`src/rtl/note_recorder_pkg.sv`:
```
// Shared song-entry definitions: note/octave codes, entry field widths, FSM encoding
// and the key/pitch encoders used by the recorder (auto_player reads the same layout).
package note_recorder_pkg;

    localparam int NOTE_W = 3;
    localparam int OCT_W  = 2;
    localparam int CODE_W = OCT_W + NOTE_W;

    localparam logic [NOTE_W-1:0] NOTE_REST = 3'd0;
    localparam logic [NOTE_W-1:0] NOTE_DO   = 3'd1;
    localparam logic [NOTE_W-1:0] NOTE_RE   = 3'd2;
    localparam logic [NOTE_W-1:0] NOTE_MI   = 3'd3;
    localparam logic [NOTE_W-1:0] NOTE_FA   = 3'd4;
    localparam logic [NOTE_W-1:0] NOTE_SOL  = 3'd5;
    localparam logic [NOTE_W-1:0] NOTE_LA   = 3'd6;
    localparam logic [NOTE_W-1:0] NOTE_SI   = 3'd7;

    localparam logic [OCT_W-1:0] OCT_MID  = 2'b00;
    localparam logic [OCT_W-1:0] OCT_LOW  = 2'b01;
    localparam logic [OCT_W-1:0] OCT_HIGH = 2'b10;

    // Bit 1 of the state doubles as the recording flag.
    typedef enum logic [1:0] {
        ST_IDLE  = 2'b00,
        ST_ARMED = 2'b10,
        ST_TRACK = 2'b11
    } state_t;

    // key[6] is do, key[0] is si; the highest pressed index wins.
    function automatic logic [NOTE_W-1:0] encode_note(input logic [6:0] keys);
        logic [NOTE_W-1:0] note;
        note = NOTE_REST;
        for (int i = 0; i < 7; i++) begin
            if (keys[i]) note = NOTE_W'(7 - i);
        end
        return note;
    endfunction

    function automatic logic [OCT_W-1:0] encode_octave(input logic [1:0] sw);
        case (sw)
            2'b01:   return OCT_LOW;
            2'b10:   return OCT_HIGH;
            default: return OCT_MID;
        endcase
    endfunction

endpackage

```
`src/rtl/note_recorder_debounce.sv`:
```
// Per-bit debouncer: raw inputs are synchronised, and each bit's accepted value follows
// the raw value only once it has differed continuously for CYCLES clocks.
module key_debounce #(
    parameter int WIDTH  = 1,
    parameter int CYCLES = 2
) (
    input  logic             clk,
    input  logic             rst,
    input  logic [WIDTH-1:0] raw,
    output logic [WIDTH-1:0] stable
);
    localparam int CNT_W = $clog2(CYCLES + 1);

    logic [WIDTH-1:0] sync1;
    logic [WIDTH-1:0] sync2;
    logic [CNT_W-1:0] cnt [WIDTH];

    always_ff @(posedge clk) begin
        if (rst) begin
            sync1  <= '0;
            sync2  <= '0;
            stable <= '0;
            for (int i = 0; i < WIDTH; i++) cnt[i] <= '0;
        end else begin
            sync1 <= raw;
            sync2 <= sync1;
            for (int i = 0; i < WIDTH; i++) begin
                // Any return to the accepted value restarts that bit's window.
                if (sync2[i] == stable[i]) begin
                    cnt[i] <= '0;
                end else if (cnt[i] == CNT_W'(CYCLES - 1)) begin
                    stable[i] <= sync2[i];
                    cnt[i]    <= '0;
                end else begin
                    cnt[i] <= cnt[i] + 1'b1;
                end
            end
        end
    end

endmodule

```
`src/rtl/note_recorder.sv`:
```
// Record-mode writer for song RAM: debounces keys/pitch, times each held note in ticks and
// emits one {octave, note, dur} entry per note through the wr_* port.
module note_recorder
    import note_recorder_pkg::*;
#(
    parameter int CLK_HZ      = 100_000_000,
    parameter int DEBOUNCE_MS = 20,
    parameter int TICK_MS     = 10,
    parameter int ADDR_W      = 6,
    parameter int DUR_W       = 8
) (
    input  logic                     clk,
    input  logic                     rst,
    input  logic                     en,
    input  logic                     start,
    input  logic                     stop,
    input  logic [6:0]               key,
    input  logic [1:0]               pitch,
    output logic                     wr_en,
    output logic [ADDR_W-1:0]        wr_addr,
    output logic [CODE_W+DUR_W-1:0]  wr_data,
    output logic [ADDR_W:0]          length,
    output logic                     recording,
    output logic                     full
);
    localparam int DEB_CYCLES  = (CLK_HZ / 1000) * DEBOUNCE_MS;
    localparam int TICK_CYCLES = (CLK_HZ / 1000) * TICK_MS;
    localparam int TICK_W      = $clog2(TICK_CYCLES + 1);
    localparam logic [DUR_W-1:0] DUR_MAX = '1;

    logic [6:0]        key_db;
    logic [1:0]        pitch_db;
    logic [CODE_W-1:0] code;
    logic [CODE_W-1:0] code_q;
    logic              code_change;
    logic [TICK_W-1:0] tick_cnt;
    logic              tick;
    state_t            state;
    logic [CODE_W-1:0] cur_code;
    logic [DUR_W-1:0]  dur;
    logic              last_write;

    key_debounce #(.WIDTH(7), .CYCLES(DEB_CYCLES)) u_key_db (
        .clk    (clk),
        .rst    (rst),
        .raw    (key),
        .stable (key_db)
    );

    key_debounce #(.WIDTH(2), .CYCLES(DEB_CYCLES)) u_pitch_db (
        .clk    (clk),
        .rst    (rst),
        .raw    (pitch),
        .stable (pitch_db)
    );

    assign code        = {encode_octave(pitch_db), encode_note(key_db)};
    assign code_change = (code != code_q);
    assign tick        = !code_change && (tick_cnt == TICK_W'(TICK_CYCLES - 1));
    assign last_write  = wr_en && (&wr_addr);
    assign recording   = state[1];

    // Prescaler restarts on every code change so a note's first tick is a full period away.
    always_ff @(posedge clk) begin
        if (rst) begin
            code_q   <= '0;
            tick_cnt <= '0;
        end else begin
            code_q <= code;
            if (code_change || tick) tick_cnt <= '0;
            else                     tick_cnt <= tick_cnt + 1'b1;
        end
    end

    always_ff @(posedge clk) begin
        if (rst) begin
            state    <= ST_IDLE;
            cur_code <= '0;
            dur      <= '0;
            wr_en    <= 1'b0;
            wr_addr  <= '0;
            wr_data  <= '0;
            length   <= '0;
            full     <= 1'b0;
        end else begin
            wr_en <= 1'b0;
            if (start && en) begin
                state   <= ST_ARMED;
                length  <= '0;
                wr_addr <= '0;
                full    <= 1'b0;
                dur     <= '0;
            end else begin
                if (wr_en) begin
                    wr_addr <= wr_addr + 1'b1;
                    length  <= length + 1'b1;
                    if (&wr_addr) begin
                        full  <= 1'b1;
                        state <= ST_IDLE;
                    end
                end
                // The cycle the last slot is committed, nothing else may be recorded.
                if (!last_write) begin
                    case (state)
                        ST_IDLE: ;
                        ST_ARMED: begin
                            if (!en) begin
                                state <= ST_IDLE;
                            end else if (code[NOTE_W-1:0] != NOTE_REST) begin
                                cur_code <= code;
                                dur      <= '0;
                                state    <= ST_TRACK;
                            end
                        end
                        ST_TRACK: begin
                            if (stop || !en) begin
                                if (cur_code[NOTE_W-1:0] != NOTE_REST && dur != '0) begin
                                    wr_en   <= 1'b1;
                                    wr_data <= {cur_code, dur};
                                end
                                state <= ST_IDLE;
                            end else if (code != cur_code) begin
                                // A zero-length code is a glitch and is silently replaced.
                                if (dur != '0) begin
                                    wr_en   <= 1'b1;
                                    wr_data <= {cur_code, dur};
                                end
                                cur_code <= code;
                                dur      <= '0;
                            end else if (tick) begin
                                if (dur == DUR_MAX - 1'b1) begin
                                    wr_en   <= 1'b1;
                                    wr_data <= {cur_code, DUR_MAX};
                                    dur     <= '0;
                                end else begin
                                    dur <= dur + 1'b1;
                                end
                            end
                        end
                        default: state <= ST_IDLE;
                    endcase
                end
            end
        end
    end

endmodule
```
`config.mk`:
```
export PLATFORM = asap7
export DESIGN_NAME = note_recorder
export DESIGN_NICKNAME = d
export VERILOG_FILES = /design/src/rtl/note_recorder_pkg.sv /design/src/rtl/note_recorder_debounce.sv /design/src/rtl/note_recorder.sv
export SDC_FILE = /design/constraint.sdc
export NUM_CORES = 1
export LEC_CHECK = 0
export ABC_AREA = 1
export BUFFER_PORTS_ARGS = -buffer_cell BUFx4_ASAP7_75t_R
export CORE_UTILIZATION = 32
export CORNER = WC
export DETAILED_ROUTE_END_ITERATION = 10
export SYNTH_ARGS = -nofsm -noshare
export SYNTH_HDL_FRONTEND = slang
export SYNTH_SLANG_ARGS = --single-unit
```
`constraint.sdc`:
```
# times in ps, capacitances in fF
create_clock -name clk -period 655 [get_ports clk]
set_input_delay 65.5 -clock clk [delete_from_list [all_inputs] [get_ports clk]]
set_output_delay 65.5 -clock clk [all_outputs]
set_load 1 [all_outputs]
```
==> impl.org, run 1 <==
** Detailed routing
- The detail route stage leaves a number of antenna-violating nets equal to 0.
- Number of DRC markers in iteration 0 :: roughly 190
- The first TritonRoute pass finished after 4 iterations.
- After detailed routing, the number of remaining DRC violations is 0.
- Total wire length after detailed routing :: slightly above 3000 um
- In the routed layout, each cell is associated on average with a via count of roughly 6.5.
- Post-DR wirelength/cell :: ~1.6 um
- The routed layout has about 12000 vias.

** Synthesis
- For this run, the register share of the synthesized area comes to 0.411.
- Count of yosys warnings during synthesis :: 2
- The most used flip-flop cell after synthesis is DFFHQNx1_ASAP7_75t_R.
- Leading cell types by count after synthesis :: INVx1_ASAP7_75t_R (289), DFFHQNx1_ASAP7_75t_R (284), NAND2x1_ASAP7_75t_R (206)
- The most common cell in the synthesized netlist is INVx1_ASAP7_75t_R.
- Synth area leaders :: DFFHQNx1_ASAP7_75t_R (41%), NAND2x1_ASAP7_75t_R (8.9%), AND3x1_ASAP7_75t_R (8.8%), INVx1_ASAP7_75t_R (6.3%), NOR2x1_ASAP7_75t_R (6.2%)
- Top cell type's share of synthesized area :: 0.411
- Share of flip-flops with an asynchronous set or reset :: 0
- Synthesis inferred about 280 register bits.
- Instance count of the mapped netlist :: 1646
- The number of nets in the synthesized netlist is 1660.
- In this run the cell area of the synthesized design comes to approximately 200 sq um.
- Cell type with the largest total area after synthesis :: DFFHQNx1_ASAP7_75t_R
- Averaged over all synthesized cells, the footprint is roughly 0.12 sq um.
- Synthesis instantiated 32 different standard cells from the library.

** Timing
- Skew final :: between 10 and 15 ps
- Subtracting the final worst setup slack from the clock period gives roughly 620 ps.
- Based on the critical path, the design can be clocked at up to approximately 1600 MHz.
- Final period util :: 0.947
- Number of endpoints with negative hold slack in the final report :: 0
- Setup TNS after final layout :: 0 ps
- For the pin with the worst max-slew slack, the measured transition is about 210 ps.
- Headroom to the max-slew limit came out at 0.337.
- Final Slew Violations :: 0
- Across all setup checks in the final design, the least slack found is 35.0 ps.
- Number of setup violations in the final report :: 0
- Setup repair after global routing left no endpoint under its margin.

** GRT
- Routing usage on M4 :: 0.00897
- Maximum number of pins on one net before global-route repair :: 23
- Busiest layer in global routing :: M2
- Global-route usage over all layers :: 0.0508
- The number of global-route vias before repair is about 12000.
- The first global-routing pass estimated ~5200 um of wire.
- Aggregate global routing overflow :: 0
- GR Util M3 :: 0.109
- For this run, global-route usage on M2 was measured as 0.117.

** Die
- The die is 27.1 um wide.
- The core region is 622 sq um.
- For this design the top-level I/O count stands at 43.
- Full die area :: 734 sq um
- Row generation in the floorplan step produced 92 rows.
- Vertical die dimension :: 27.1 um
- The initial utilization of the core area, before any placement, comes to 0.324.

** Power and ir drop
- Summed over all cells, the static leakage comes to between 2000 and 3000 nW.
- Internal power of the cells :: around 0.6 mW
- Sw Ratio :: 0.201
- Of the total power, the clock network draws 0.445.
- Of the total power, registers draw 0.528.
- Switching power summed over all nets :: ~0.16 mW
- The worst-case IR drop observed on VDD is 1840 uV.
- For this design the ratio of total power to cell area is 3560 mW/mm^2.
- Combinational share of power :: 0.027

** Clock tree
- Clock tree from TritonCTS :: done
- For the worst-skew pair, the clock arrives at the later sink with an insertion delay of 125 ps.
- Clock Pin Slew Worst Setup and Hold Paths :: roughly 22 ps
- Clock buffers created by TritonCTS :: 18
- Post-cts gate resize count :: 0
- The tree is rooted in a BUFx8_ASAP7_75t_R.
- Quantity of hold-fixing buffers added after cts :: 10
- Count of clock tree sinks :: about 280
- CTS built an H-tree with a depth of 1.
- No sink is reached through more buffers than the 3 on the longest clock path.
- Post-CTS setup-driven buffer insertion count :: 0

** Placement
- At the placement stage, the worst setup path has a slack of about 40 ps.
- At the end of routability-driven placement, the weighted congestion stood at approximately 0.54.
- In this run the tool buffered the top-level ports with 42 buffer cells.
- Half-perimeter wire length after placement :: 2300 um

** Flow run
- The tool flagged a number of max-cap violations equal to 0.

** Cells and area
- Number of nets in the layout :: approximately 1700
- Synth-to-Final Area Change :: 8.01%
- Proportion of layout cells with a drive suffix above 1 :: 0.147
- 0 antenna diodes ended up in the layout.

** Worst setup path
- The worst setup path is launched from a flip-flop.
- Tracing the worst setup path back leads to its startpoint at u_pitch_db.stable[1].
- By startpoint and endpoint, the worst setup path is classified as flip-flop to flip-flop.
- Data on the critical path is required at its endpoint by between 700 and 800 ps.
- The worst register-to-register path begins at u_pitch_db.stable[1].
- CP Max Fanout :: 11
- Data arrival time of the critical path :: roughly 700 ps
- Crit end category :: flip-flop

** Min path
- Worst Hold Class :: input port to flip-flop
- Origin of the worst min-delay path :: key[6]

** Outcome
- Outcome :: finished, final reports clean
==> stage by stage <==
stage	area (sq um)	power, mW	hold slack (ps)	std cells	util
5_1_grt	218	0.793	4.89	1887	0.350
3_3_place_gp	209	0.443	72.8	1846	0.336
2_1_floorplan	202	0.439	71.7	1646	-
3_5_place_dp	209	0.443	72.8	1846	0.336
6_report	218	0.775	10.9	1887	0.350
4_1_cts	218	0.781	7.34	1887	0.350
==> cells in the final DEF (no fill, tap or decap), types with 9 or more instances in the layout <==
| master | instances |
|---|---|
| AOI21x1_ASAP7_75t_R | 76 |
| OAI21x1_ASAP7_75t_R | 73 |
| BUFx2_ASAP7_75t_R | 24 |
| XOR2x2_ASAP7_75t_R | 25 |
| AND4x1_ASAP7_75t_R | 36 |
| INVx1_ASAP7_75t_R | 288 |
| BUFx16f_ASAP7_75t_R | 16 |
| AND5x1_ASAP7_75t_R | 9 |
| AO21x1_ASAP7_75t_R | 56 |
| DFFHQNx1_ASAP7_75t_R | 284 |
| NAND2x1_ASAP7_75t_R | 206 |
| OR3x1_ASAP7_75t_R | 24 |
| BUFx4_ASAP7_75t_R | 42 |
| NAND3x1_ASAP7_75t_R | 38 |
| OA21x2_ASAP7_75t_R | 33 |
| AND3x1_ASAP7_75t_R | 202 |
| AND2x2_ASAP7_75t_R | 67 |
| NOR2x1_ASAP7_75t_R | 143 |
==> worst paths after layout <==
| check | endpoint | slack [ps] | cells past startpoint |
|---|---|---|---|
| worst max-delay path | dur[7] | 35 | 13 |
| worst min register to register | u_key_db.sync2[1] | 70 | 1 |
| worst max register to register | dur[7] | 35 | 13 |
| worst min-delay path | u_key_db.sync1[6] | 11 | 3 |
==> registers in the layout, indices dropped and copies added (netlist names) <==
signal and count:
u_key_db.cnt 147, u_pitch_db.cnt 42, tick_cnt 20, wr_data 13, dur 8, length 7
u_key_db.stable 7, u_key_db.sync1 7, u_key_db.sync2 7, wr_addr 6, code_q 5, cur_code 5
state 2, u_pitch_db.stable 2, u_pitch_db.sync1 2, u_pitch_db.sync2 2, full 1, wr_en 1
==> power groups by stage <==
| stage | combinational, mW | clock (mW) | sequential, mW |
|---|---|---|---|
| finish | 0.0210 | 0.344 | 0.409 |
| global route | 0.0223 | 0.362 | 0.409 |
| CTS | 0.0214 | 0.350 | 0.409 |
| detailed placement | 0.0205 | 0 | 0.423 |
| global placement | 0.0204 | 0 | 0.423 |
| floorplan | 0.0169 | 0 | 0.422 |
==> critical path, cell delays in order (launching register included) <==
cell                  delay (ps)
DFFHQNx1_ASAP7_75t_R         124
INVx2_ASAP7_75t_R             48
NAND2x1_ASAP7_75t_R           31
AOI21x1_ASAP7_75t_R           26
NOR2x1_ASAP7_75t_R            28
NAND2x1_ASAP7_75t_R           24
NOR2x1_ASAP7_75t_R            26
NAND2x2_ASAP7_75t_R           23
NOR2x2_ASAP7_75t_R            32
NAND2x2_ASAP7_75t_R           59
NOR2x2_ASAP7_75t_R            63
NOR2x2_ASAP7_75t_R            57
NAND2x1_ASAP7_75t_R           26
AOI21x1_ASAP7_75t_R           21
==> routing by layer <==
| metal | part of all wire | wire length [um] |
|---|---|---|
| M4 | 0.040 | 125 |
| M5 | 0.022 | 68 |
| M6 | 0 | 0 |
| M2 | 0.43 | 1340 |
| M7 | 0 | 0 |
| M3 | 0.50 | 1560 |
==> logic make-up after synthesis <==
kind of cell | count (synthesis) | share of synthesized area
xor gates and xnor gates | 31 | 0.0247
DFF | 284 | 0.411
and+or+nand+nor | 753 | 0.351
AOI/OAI and AO/OA | 246 | 0.133
buffers and inverters | 332 | 0.0806
==> layout make-up <==
class | count | area [sq um]
Fill cell | 2877 | 405
Inverter | 293 | 12.9
Clock inverter | 1 | 0.117
Timing Repair Buffer | 65 | 6.01
Tap cell | 184 | 5.37
Clock buffer | 30 | 8.02
Multi-Input combinational cell | 1030 | 103
Sequential cell | 284 | 82.8
Note: power is estimated with default switching activity, not from simulation.
==> run 2: changes to the inputs <==
--- a/config.mk
+++ b/config.mk
@@ -7,9 +7,10 @@
 export LEC_CHECK = 0
 export ABC_AREA = 1
 export BUFFER_PORTS_ARGS = -buffer_cell BUFx4_ASAP7_75t_R
-export CORE_UTILIZATION = 32
+export CORE_UTILIZATION = 50
 export CORNER = WC
 export DETAILED_ROUTE_END_ITERATION = 10
+export PLACE_DENSITY = 0.68
 export SYNTH_ARGS = -nofsm -noshare
 export SYNTH_HDL_FRONTEND = slang
 export SYNTH_SLANG_ARGS = --single-unit
==> impl.org, run 2 (synthesis results as in run 1) <==
** Cells and area
- For this run, the share of the core covered by cells in the final layout is 0.546.
- Fill cells :: approximately 2100
- Area of all placed cells without fillers :: around 220 sq um
- Ranked by flip-flop count, first place goes to u_key_db.cnt.
- In the final layout, the registers with the most flip-flops are u_key_db.cnt (147), u_pitch_db.cnt (42), tick_cnt (20).
- From synthesis to final layout, the design area changed by 8.43%.
- Number of nets in the layout :: roughly 1700
- The top cell types in the final layout, fill and taps aside, are INVx1_ASAP7_75t_R (288), DFFHQNx1_ASAP7_75t_R (284), NAND2x1_ASAP7_75t_R (206).
- Most common library cell in the layout ignoring fill and taps :: INVx1_ASAP7_75t_R
- 0 antenna diodes ended up in the layout.
- Max reg flops :: roughly 150
- In the final layout, the share of cells above drive strength 1 is 0.170.

** Timing
- The worst pin sits at a relative slew slack of 0.337.
- Skew final :: ~10 ps
- Summed over all failing endpoints, the final setup total negative slack is 0 ps.
- Post-route setup slack :: between 50 and 60 ps
- Unrepaired setup endpoints after global routing :: false
- Based on the critical path, the design can be clocked at up to 1680 MHz.
- Worst Tran Pin Value :: around 210 ps
- Period minus WS final :: between 500 and 600 ps
- The number of slew-limit violations in the final report is 0.
- Number of setup violations in the final report :: 0
- The number of failing hold endpoints at the final stage was 0.
- In the finished design, the share of the clock period the worst path needs comes to 0.910.

** GRT
- Global-route wire length before repair :: 5140 um
- Global-route usage over all layers :: 0.0761
- GR Util M3 :: 0.152
- Number of global-route vias before repair :: between 10000 and 15000
- Aggregate global routing overflow :: 0
- For this run, global-route usage on M2 was measured as 0.180.
- Routing usage on M4 :: 0.0223
- The global routing stage identified its most utilized layer as M2.
- Maximum number of pins on one net before global-route repair :: 22

** Detailed routing
- DRT antenna net count :: 0
- Number of DRC violations after detailed routing :: 0
- The routed design has a little under 3000 um of wire.
- Post-DR wirelength/cell :: between 1.5 and 2 um
- M3 routed WL :: roughly 1400 um
- After detailed routing, the wire length on M2 is ~1300 um.
- The first detailed-routing pass took 4 iterations.
- After detailed routing, the number of vias per cell comes to between 6 and 7.
- Via count :: approximately 12000
- Number of DRC markers in iteration 0 :: roughly 270
- Wire length on M4 :: around 170 um

** Placement
- During placement, the flow inserted port buffers numbering 42.
- Once placement finished, the instance area stood at a little over 200 sq um.
- Last weighted congestion value of the routability-driven placer :: about 0.54
- Timing analysis after detailed placement gives a worst setup slack of 65.3 ps.
- Detailed placement ended at an HPWL of 2140 um.

** Clock tree
- Maximum number of buffers from clock root to sink :: 3
- Clk root buf :: BUFx4_ASAP7_75t_R
- The number of setup buffers added after CTS is 0.
- Quantity of hold-fixing buffers added after cts :: 21
- TritonCTS built the clock tree.
- Counting every sink on the clock net gives 284.
- Clock buffers created by TritonCTS :: 37
- Clk Latency, worst-skew pair :: between 100 and 150 ps
- Post-cts gate resize count :: 0
- After clock tree synthesis, the clock-pin slew on the worst setup and hold paths is 22 ps.
- In this run the number of H-tree levels came out at 2.

** Power and ir drop
- Max rail drop VDD :: 1160 uV
- Power per cell area :: 3510 mW/mm^2
- Total power for the finished layout comes to 0.767 mW.
- Summed over all cells, the static leakage comes to approximately 2700 nW.

** Worst setup path
- Type of the worst setup path :: flip-flop to flip-flop
- On the worst path, the slowest cell contributes a delay of about 130 ps.
- Required time of the critical path :: 768 ps
- Setup crit start kind :: flip-flop
- Counting cells, the worst reg-to-reg path comes to 12.
- Data arrives at the worst endpoint at 709 ps.
- CP Max Fanout :: 13
- Crit end category :: flip-flop
- The signal on the critical path passes through NAND3x2 > INVx2 > NAND3x1 > INVx1 > NOR2x1 > NAND2x2 > NOR2x2 > NAND2x2 > OAI21x1 > BUFx2 > OAI21x1 > AOI21x1.
- The slowest stage of the critical path belongs to the cell DFFHQNx1_ASAP7_75t_R.

** Die
- Full die area :: about 490 sq um
- The floorplan step set the die width to roughly 22 um.
- Row count :: between 70 and 80
- Initial Utilization :: 0.504
- Ports placed on the boundary :: 43
- Core area :: between 400 and 500 sq um
- Vertical die dimension :: approximately 22 um

** Min path
- The path class of the tightest hold or removal check is input port to flip-flop.
- Worst hold path stage count :: 3

** Outcome
- The flow ran to the end, and the final reports show no timing, DRC or antenna violations.

** Flow run
- The tool flagged a number of max-cap violations equal to 0.
==> run 2: final cells by class <==
cell class	count	area, sq um	area share
clock buffer	65	9.01	0.0412
clock inverter	2	0.146	0.000667
sequential	284	82.8	0.379
inverter	293	12.9	0.0590
tap	148	4.32	0.0197
multi-input combinational	1030	103	0.469
timing repair buffer	77	6.88	0.0315
==> run 2: power by group <==
part,switching (mW),internal [mW],leakage [nW],total (mW)
clock network,0.143,0.194,162,0.337
logic,0.0119,0.00796,1840,0.0217
registers,0.00150,0.407,717,0.409
==> run 2: critical path, delay by kind of cell, from the launching register on <==
kind                   cells  cell delay [ps]
and+or+nand+nor            6              223
DFF                        1              134
buffers and inverters      3              130
AOI/OAI and AO/OA          3               74
==> run 2: metal layers <==
metal	part of all wire	vias to the layer above
M1	-	5428
M2	0.43	6656
M3	0.48	313
M4	0.057	95
M5	0.029	0
M6	0	0
M7	0	-
==> run 2: final timing paths <==
kind	startpoint	endpoint	slack (ps)
setup reg to reg	u_key_db.stable[6]	wr_data[2]	59
setup / recovery	u_key_db.stable[6]	wr_data[2]	59
hold / removal	en	state[1]	13
hold reg to reg	u_key_db.sync1[0]	u_key_db.sync2[0]	66
==> run 2: metrics by stage <==
stage                     hold WS [ps]  instances
after CTS                         3.63       1898
after floorplan                   71.7       1646
after global routing             0.333       1899
after detailed placement          72.5       1810
after global placement            71.9       1810
final                             12.9       1899
==> run 3: changes to the inputs <==
--- a/config.mk
+++ b/config.mk
@@ -11,6 +11,9 @@
 export CORNER = WC
 export DETAILED_ROUTE_END_ITERATION = 10
 export PLACE_DENSITY = 0.68
+export RECOVER_POWER = 25
 export SYNTH_ARGS = -nofsm -noshare
 export SYNTH_HDL_FRONTEND = slang
+export SYNTH_HIERARCHICAL = 1
+export SYNTH_MINIMUM_KEEP_SIZE = 0
 export SYNTH_SLANG_ARGS = --single-unit
==> impl.org, run 3 <==
** Power and ir drop
- Internal power comes to a little over 0.6 mW.
- The worst-case IR drop observed on VDD is between 1500 and 2000 uV.
- Flop pwr share :: 0.528
- Of the total power, combinational logic draws 0.039.
- In this run the static leakage power is 2990 nW.
- Of the total power, the share spent switching nets is 0.215.
- The share of total power dissipated in the clock network is 0.433.
- Switching power summed over all nets :: around 0.17 mW
- Power per cell area :: ~3000 mW/mm^2

** Placement
- Cell count after placement :: 2155
- Last weighted congestion value of the routability-driven placer :: roughly 0.53
- Post-placement setup slack :: about 50 ps
- In this run the tool buffered the top-level ports with 42 buffer cells.
- After legalization and detailed placement, the total HPWL measured 2720 um.

** Die
- Full die area :: roughly 600 sq um
- The core region is between 400 and 500 sq um.
- Initial Utilization :: 0.504
- Die boundary width :: 24.3 um
- Row count :: between 80 and 90
- From bottom edge to top edge, the die measures between 20 and 25 um.
- During I/O placement, the number of pins put on the boundary was 43.

** Cells and area
- After the last flow step, the layout net total stands at ~2000.
- Of the cells placed in the final design, the portion with a size suffix greater than 1 is 0.181.
- Counting flops per register, the top entry is u_key_db/cnt.
- 0 antenna diodes ended up in the layout.
- Most common library cell in the layout ignoring fill and taps :: NOR2x1_ASAP7_75t_R
- Fill cells :: ~2500
- The register with the most flip-flops in the layout has ~150 of them.
- The count of cells in the finished layout, fillers not included, comes to about 2200.
- The largest registers in the layout are u_key_db/cnt (147), u_pitch_db/cnt (42), tick_cnt (20).
- The top cell types in the final layout, fill and taps aside, are NOR2x1_ASAP7_75t_R (437), DFFHQNx1_ASAP7_75t_R (284), INVx1_ASAP7_75t_R (257).
- Synth-to-Final Area Change :: 5.35%

** Synthesis
- Net count of the mapped netlist :: 1996
- Averaged over all synthesized cells, the footprint is around 0.12 sq um.
- By area, the combinational part of the netlist is dominated by simple AND/OR/NAND/NOR gates.
- Netlist area before placement :: approximately 250 sq um
- Of the synthesized area, sequential elements account for 0.334.
- The share of the synthesized area in compound gates (AO/OA/AOI/OAI) was 0.134.
- Share of flip-flops with an asynchronous set or reset :: 0
- Top cell type's share of synthesized area :: 0.334
- Of the total synthesized cell area, the portion taken by AND, OR, NAND and NOR gates is 0.396.
- Count of cell types in the netlist :: 33
- Predominant post-synthesis flop cell :: DFFHQNx1_ASAP7_75t_R
- Post-synthesis share of cell area spent on xor and xnor gates :: 0.0687
- For this run, the number of Yosys warnings is 34.
- Cell type with the largest total area after synthesis :: DFFHQNx1_ASAP7_75t_R
- Of the total synthesized cell area, the portion taken by full adders, half adders and majority gates is 0.
- Register bit count reported by yosys :: 284
- Leading cell types by count after synthesis :: NOR2x1_ASAP7_75t_R (437), DFFHQNx1_ASAP7_75t_R (284), INVx1_ASAP7_75t_R (254)
- Synthesis produced a netlist whose cell count is approximately 2000.
- By instance count, the leading cell after synthesis is NOR2x1_ASAP7_75t_R.
- Synth area leaders :: DFFHQNx1_ASAP7_75t_R (33%), NOR2x1_ASAP7_75t_R (15%), NAND2x1_ASAP7_75t_R (8.3%), AOI21x1_ASAP7_75t_R (5.2%), NAND3x1_ASAP7_75t_R (5.1%)

** Worst setup path
- Required time of the critical path :: roughly 750 ps
- The most critical setup path has its endpoint at wr_data[1].
- In this run the critical register-to-register path is captured at wr_data[1].
- CP Max Fanout :: 13
- Data arrival time of the critical path :: between 700 and 800 ps
- Critical Path Source :: u_key_db/stable[6]
- Type of the worst setup path :: flip-flop to flip-flop
- Worst reg2reg path depth :: 12
- The worst setup path is launched from a flip-flop.
- The startpoint identified for the worst register-to-register timing path is u_key_db/stable[6].
- The worst setup path is captured at a flip-flop.
- Worst setup slack for register-to-register paths :: about 44 ps

** Min path
- The path class of the tightest hold or removal check is input port to flip-flop.

** GRT
- Global-route usage over all layers :: 0.0746
- The number of global-route vias before repair is 14100.
- For this run the aggregate overflow at the end of global routing stands at 0.
- Global-route wire length before repair :: about 6100 um
- Maximum number of pins on one net before global-route repair :: 26

** Clock tree
- After clock tree synthesis, the clock-pin slew on the worst setup and hold paths is approximately 24 ps.
- The number of gates resized after CTS was 0.
- Depth of the CTS H-tree :: 1
- Clock buffers created by TritonCTS :: 18
- In this run the post-CTS setup repair buffer count came out at 0.
- For this design, the CTS-stage hold fixing added 10 buffers.
- Clk Latency, worst-skew pair :: between 100 and 150 ps
- Count of clock tree sinks :: between 200 and 300
- The clock passes through at most 3 buffers.
- Clock tree from TritonCTS :: done
- Clk root buf :: BUFx8_ASAP7_75t_R

** Timing
- The worst path meets setup with ~44 ps of slack.
- At the pin with the least slew margin, the transition time is around 280 ps.
- Clock skew on the completed layout was measured at 14.2 ps.
- The number of failing hold endpoints at the final stage came to 0.
- Final period util :: 0.933
- Period minus WS final :: 611 ps
- Setup violations remaining at the end of the flow were counted as 0.
- Setup repair after global routing left no endpoint under its margin.
- Fmax :: between 1500 and 2000 MHz
- Measured against its own limit, the worst slew margin works out to 0.127.
- Setup TNS after final layout :: 0 ps
- Final Slew Violations :: 0

** Detailed routing
- Total wire length after detailed routing :: approximately 3500 um
- Via count :: 14200
- Detailed Routing Iterations Pass 1 :: 4
- Post-DR wirelength/cell :: between 1.5 and 2 um
- For this block, the initial DRC count from the detailed router was 190.
- After detailed routing, the number of remaining DRC violations is 0.
- Using the TritonRoute via totals, the vias-per-cell ratio works out to roughly 6.5.
- In this run the remaining antenna-violating nets after routing total 0.

** Outcome
- The flow ran to the end, and the final reports show no timing, DRC or antenna violations.

** Flow run
- Count of maximum capacitance violations :: 0
run 3: power by group through the flow:
stage | logic, mW | registers [mW] | clock network, mW
6_report | 0.0305 | 0.411 | 0.337
5_1_grt | 0.0320 | 0.411 | 0.356
4_1_cts | 0.0306 | 0.411 | 0.344
3_5_place_dp | 0.0297 | 0.425 | 0
3_3_place_gp | 0.0295 | 0.425 | 0
2_1_floorplan | 0.0277 | 0.424 | 0
run 3: kinds of logic (layout without fill, tap and decap cells):
| group | after synthesis | in the layout |
|---|---|---|
| xor+xnor | 106 | 106 |
| compound gates | 292 | 292 |
| flops | 284 | 284 |
| simple gates | 995 | 995 |
| buf+inv | 305 | 356 |
run 3: how the worst min path moves through the flow:
stage                          end  slack [ps]  cells after the start               from
6_report         u_key_db/sync1[6]          11                      3             key[6]
5_1_grt        u_pitch_db/sync1[0]           2                      3           pitch[0]
4_1_cts        u_pitch_db/sync2[1]         0.7                      3                rst
3_5_place_dp     u_key_db/sync2[5]          72                      1  u_key_db/sync1[5]
3_3_place_gp     u_key_db/sync2[2]          72                      1  u_key_db/sync1[2]
2_1_floorplan  u_pitch_db/sync2[0]          58                      1                rst
run 3: through the flow:
stage                     utilization  total power [mW]  hold slack (ps)  instance area (sq um)
final                           0.531             0.779             10.7                    261
after global routing            0.531             0.799             2.23                    261
after floorplan                     -             0.452             58.3                    248
after global placement          0.514             0.454             72.0                    252
after CTS                       0.532             0.785            0.716                    261
after detailed placement        0.514             0.454             72.1                    252
run 3: worst max-delay path, cell delays in order, from the launching register on:
cell	delay, ps
DFFHQNx1_ASAP7_75t_R	86
INVx1_ASAP7_75t_R	67
NOR3x2_ASAP7_75t_R	64
NAND3x1_ASAP7_75t_R	54
INVx2_ASAP7_75t_R	20
NOR3x1_ASAP7_75t_R	26
NAND2x2_ASAP7_75t_R	25
NOR2x2_ASAP7_75t_R	34
NAND2x2_ASAP7_75t_R	41
OAI21x1_ASAP7_75t_R	24
BUFx2_ASAP7_75t_R	78
OAI21x1_ASAP7_75t_R	31
AOI21x1_ASAP7_75t_R	22
run 3: final cells by class:
class | count | area [sq um] | share of cell area
clock inverters | 4 | 0.656 | 0.00252
repair buffers | 65 | 5.95 | 0.0228
well taps | 164 | 4.78 | 0.0183
clock buffers | 28 | 7.44 | 0.0285
inverters | 259 | 11.4 | 0.0435
multi-input cells | 1393 | 148 | 0.567
flip-flops and latches | 284 | 82.8 | 0.317
run 3: metal layers:
layer / up-vias / wire (um) / GRT usage
M7: - / 0 / 0
M6: 0 / 0 / 0
M5: 0 / 79 / 0.0112
M4: 69 / 117 / 0.0121
M3: 243 / 1790 / 0.161
M2: 7633 / 1550 / 0.176
M1: 6250 / - / -
